### config.mk
export PLATFORM = ihp-sg13g2
export DESIGN_NAME = instr_fetch_seq
export DESIGN_NICKNAME = d
export VERILOG_FILES = /design/src/rtl/instr_fetch_seq.sv
export SDC_FILE = /design/constraint.sdc
export NUM_CORES = 1
export LEC_CHECK = 0
export BUFFER_PORTS_ARGS = -buffer_cell sg13g2_buf_1
export CAP_MARGIN = 20
export CORE_MARGIN = 22
export CORE_UTILIZATION = 45
export DETAILED_ROUTE_END_ITERATION = 12
export GPL_TIMING_DRIVEN = 0
export HOLD_SLACK_MARGIN = 0.12
export PLACE_DENSITY = 0.77
export RECOVER_POWER = 25
export SETUP_SLACK_MARGIN = 0.1
export SLEW_MARGIN = 10
export SYNTH_ARGS = -nofsm -noshare
export SYNTH_HDL_FRONTEND = slang
export SYNTH_SLANG_ARGS = --single-unit
### constraint.sdc
create_clock -name clk -period 1.05 [get_ports clk]
set_input_delay 0.2625 -clock clk [delete_from_list [all_inputs] [get_ports clk]]
set_output_delay 0.2625 -clock clk [all_outputs]
set_load 0.02 [all_outputs]
### src/rtl/instr_fetch_seq.sv
// Instruction fetch sequencer: byte fetch with CB-prefix merge, issue handshake and jumps.
// Optional interrupt pseudo-opcode injection is enabled by defining INTR_INJECT_EN.
module instr_fetch_seq #(
  parameter logic [15:0] RST_PC     = 16'h0000,
  parameter logic [8:0]  IRQ_OPCODE = 9'h1D4
) (
  input  logic        clk,
  input  logic        rst_n,
  output logic        mem_req,
  output logic [15:0] mem_addr,
  input  logic        mem_ack,
  input  logic [7:0]  mem_rdata,
  output logic [8:0]  opcode,
  output logic        opcode_valid,
  input  logic        exec_done,
  input  logic        pc_load,
  input  logic [15:0] pc_load_val,
  output logic [15:0] pc
`ifdef INTR_INJECT_EN
  ,
  input  logic        irq_req,
  output logic        irq_ack
`endif
);

  // state    | meaning
  // IDLE     | one-cycle settle after reset
  // FETCH    | reading an opcode byte at pc
  // FETCH_CB | reading the byte that follows a CB prefix
  // ISSUE    | opcode held valid until exec_done
  typedef enum logic [1:0] {
    IDLE     = 2'd0,
    FETCH    = 2'd1,
    FETCH_CB = 2'd2,
    ISSUE    = 2'd3
  } state_t;

  localparam logic [7:0] CB_PREFIX = 8'hCB;

  // Opcodes at or above 475 collide with the microcode table tail.
  if (IRQ_OPCODE >= 9'd475) begin : g_irq_opcode_check
    $error("IRQ_OPCODE must be below 475");
  end

  state_t state, state_nxt;
  logic   take_irq;

`ifdef INTR_INJECT_EN
  logic in_irq;
`endif

  always_ff @(posedge clk or negedge rst_n) begin
    if (!rst_n) state <= IDLE;
    else        state <= state_nxt;
  end

  always_comb begin
    state_nxt = state;
    take_irq  = 1'b0;
    case (state)
      IDLE:     state_nxt = FETCH;
      FETCH:    if (mem_ack) state_nxt = (mem_rdata == CB_PREFIX) ? FETCH_CB : ISSUE;
      FETCH_CB: if (mem_ack) state_nxt = ISSUE;
      ISSUE: begin
        if (exec_done) begin
`ifdef INTR_INJECT_EN
          // An injected opcode always returns to FETCH, so interrupts never chain.
          if (irq_req && !in_irq) take_irq = 1'b1;
          else                    state_nxt = FETCH;
`else
          state_nxt = FETCH;
`endif
        end
      end
      default:  state_nxt = IDLE;
    endcase
  end

  always_ff @(posedge clk or negedge rst_n) begin
    if (!rst_n) begin
      pc     <= RST_PC;
      opcode <= 9'h000;
`ifdef INTR_INJECT_EN
      irq_ack <= 1'b0;
      in_irq  <= 1'b0;
`endif
    end else begin
`ifdef INTR_INJECT_EN
      irq_ack <= 1'b0;
`endif
      case (state)
        FETCH: begin
          if (mem_ack) begin
            pc <= pc + 16'd1;
            if (mem_rdata != CB_PREFIX) opcode <= {1'b0, mem_rdata};
          end
        end
        FETCH_CB: begin
          if (mem_ack) begin
            pc     <= pc + 16'd1;
            opcode <= {1'b1, mem_rdata};
          end
        end
        ISSUE: begin
          if (pc_load) pc <= pc_load_val;
`ifdef INTR_INJECT_EN
          if (take_irq) begin
            opcode  <= IRQ_OPCODE;
            irq_ack <= 1'b1;
            in_irq  <= 1'b1;
          end else if (exec_done) begin
            in_irq <= 1'b0;
          end
`endif
        end
        default: ;
      endcase
    end
  end

`ifndef INTR_INJECT_EN
  logic unused_take_irq;
  assign unused_take_irq = take_irq;
`endif

  assign mem_req      = (state == FETCH) || (state == FETCH_CB);
  assign mem_addr     = pc;
  assign opcode_valid = (state == ISSUE);

endmodule
==> flow_metrics.env <==
export IMPL_irDropWorstVdd_mv=11.8
export IMPL_ys_seq_area_frac=0.440
export IMPL_status="finished with violations"
export IMPL_seq_area_um2=1350
export IMPL_placed_area_um2=3670
export IMPL_cellLeakagePower_uw=0.157
export IMPL_p_per_area_nw_per_um2=982
export IMPL_synthCells=194
export IMPL_cp_end_kind="register"
export IMPL_violations="negative setup slack"
export IMPL_fin_nets=356
export IMPL_ys_types=29
export IMPL_start_util=0.464
export IMPL_finalWorstPathRequiredPeriod_ns=1.19
export IMPL_rsz0062_at_grt="true"
export IMPL_slew_limit_headroom=0.894
export IMPL_fin_skew_ns=0.00975
export IMPL_gr_usage_metal2=0.204
export IMPL_synth_area_leaders="dfrbpq_1 (44%), o21ai_1 (7.5%), mux2_1 (6.0%)"
export IMPL_synth_top_area_frac=0.440
export IMPL_path_clk_slew_ns=0.05
export IMPL_grt_max_degree=9
export IMPL_die_w_um=126
export IMPL_grt_use_metal3=0.105
export IMPL_slew_violations=0
export IMPL_cts_tree="done"
export IMPL_cts_sinks=27
export IMPL_dp_hpwl_um=6320
export IMPL_synth_most_common_cell="dfrbpq_1"
export IMPL_gr_usage_all_layers=0.0762
export IMPL_power_uw=4640
export IMPL_first_pass_iters=5
export IMPL_postLayoutCellArea_um2=4720
export IMPL_yosysTopAreaCell="dfrbpq_1"
export IMPL_ant_nets=0
export IMPL_drv_cap=0
export IMPL_grt_pass1_vias=1947
export IMPL_busiest_layer="Metal2"
export IMPL_port_buffers=71
export IMPL_drive_gt1_frac=0.238
export IMPL_cts_root_buf="buf_4"
export IMPL_cp_max_fo=8
export IMPL_drc=0
export IMPL_fin_cells=328
export IMPL_finalHoldViolCount=0
export IMPL_h_tree_depth=2
export IMPL_drv_fanout=0
export IMPL_fin_ws_ns=-0.145
export IMPL_multi_input_area_um2=1390
export IMPL_tapCellCount=0
export IMPL_cts_buffers=5
export IMPL_avgSynthCellArea_um2=15.5
export IMPL_globalRoutemetal4Util=0.0105
export IMPL_row_count=21
export IMPL_area_delta_synth_final_pct=56.9
export IMPL_yosys_top_cells_count="dfrbpq_1 (27), o21ai_1 (25), buf_1 (17)"
export IMPL_synth_main_ff_cell="dfrbpq_1"
export IMPL_period_share=1.14
export IMPL_required_ns=1.12
export IMPL_die_area_um2=15800
export IMPL_fin_tns_setup_ns=-2.07
export IMPL_routedWlPerCell_um=28.7
export IMPL_max_freq_mhz=837
export IMPL_fin_util=0.729
export IMPL_critPathArrivalTime_ns=1.27
export IMPL_clk_latency_ns=0.20
export IMPL_die_y_um=126
export IMPL_syn_area_um2=3010
export IMPL_wl_um=9410
export IMPL_yosys_warnings=1
export IMPL_overflow=0
export IMPL_via_per_inst=6.19
export IMPL_worst_slew_pin_slew_ns=0.267
export IMPL_synth_seq_cells=27
export IMPL_fill_cells=283
export IMPL_clockBufferDepth=2
export IMPL_drt_iter0_drc=187
export IMPL_crit_path_start_kind="register"
export IMPL_crit_type="register to register"
export IMPL_ctsHoldBuffers=0
export IMPL_antenna_found_initial=0
export IMPL_syn_nets=223
export IMPL_globalplace_congestion=0.520
export IMPL_coreArea_um2=6480
export IMPL_insertedDiodeCount=0
export IMPL_num_vias=2029
export IMPL_pin_count=72
export IMPL_dpl_cell_count=282
export IMPL_grt_pass1_wl_um=13300
export IMPL_hold_path_class="primary input to register"
export IMPL_setup_viol=26
## report_power, final
group | internal, µW | switching [µW]
Sequential | 1810 | 205
Clock | 201 | 228
Combinational | 1060 | 1130
Total | 3070 | 1570
## metrics by stage
step                      hold WS (ns)  setup slack, ns
after floorplan                  0.310           0.0451
after global placement           0.271           -0.151
after detailed placement         0.284           -0.471
after CTS                        0.196           -0.114
after global routing             0.202           -0.194
final                            0.200           -0.145
## cell usage in the layout, fill, tap and decap left out, types with 2 or more instances in the layout
cell	synthesis	routed
a22oi_1	11	11
inv_1	16	17
nand4_1	9	9
and3_1	5	5
buf_16	0	10
nor2_2	1	4
dfrbpq_2	0	14
a221oi_1	5	5
and2_1	11	9
nor2_1	7	4
nand2b_1	3	3
buf_2	2	13
buf_4	3	11
and4_1	4	4
dfrbpq_1	27	13
mux2_1	10	10
a21oi_2	0	5
buf_1	17	109
nand2_1	8	7
a21oi_1	9	4
a21o_1	3	3
buf_8	3	15
and2_2	0	2
o21ai_1	25	25
nand3_1	5	5
nor3_1	2	2
## routing by layer
| layer | routed length (µm) | part of all wire | vias to the layer above |
|---|---|---|---|
| Metal1 | - | - | 971 |
| Metal2 | 4930 | 0.52 | 933 |
| Metal3 | 3690 | 0.39 | 123 |
| Metal4 | 773 | 0.082 | 2 |
| Metal5 | 12 | 0.0013 | - |
## cell families after synthesis
group | share of synthesized area
buffers and inverters | 0.118
XOR/XNOR | 0.00483
AND/OR/NAND/NOR | 0.198
multiplexers | 0.0603
AO/OA/AOI/OAI | 0.179
flip-flops | 0.440
## cell type report
type                       count  share of cell area
buffer                        25              0.0746
timing repair buffer         126               0.304
multi-input combinational    125               0.295
inverter                      17              0.0208
clock inverter                 1             0.00115
clock buffer                   7              0.0185
sequential                    27               0.286
## registers in the layout, indices dropped and copies added (netlist names)
name	cells
opcode	9
state	2
mem_addr	16
## critical path: stages, from the launching register on
cell and delay (ns):
dfrbpq_2 0.22, buf_1 0.09, mux2_1 0.17, mux2_1 0.14
buf_8 0.09, buf_16 0.08, buf_16 0.07, buf_16 0.07
o21ai_1 0.05, a22oi_1 0.09
## worst paths after layout
check / start / endpoint / slack, ns / depth (start not counted)
min: exec_done / state[1] / 0.20 / 2
max: state[0] / mem_addr[12] / -0.14 / 9
max reg2reg: state[0] / mem_addr[12] / -0.14 / 9
min reg2reg: opcode[7] / opcode[7] / 0.31 / 2
max in group asynchronous: rst_n / mem_addr[6] / 0.34 / 3
min in group asynchronous: rst_n / mem_addr[4] / 0.56 / 3
## repair_timing
item | in CTS | in global routing
setup buffers | 26 | 12
setup endpoints to repair | 30 | 41
pin swaps | 17 | 7
resized for setup | 66 | 25
Note: power is estimated with default switching activity, not from simulation.
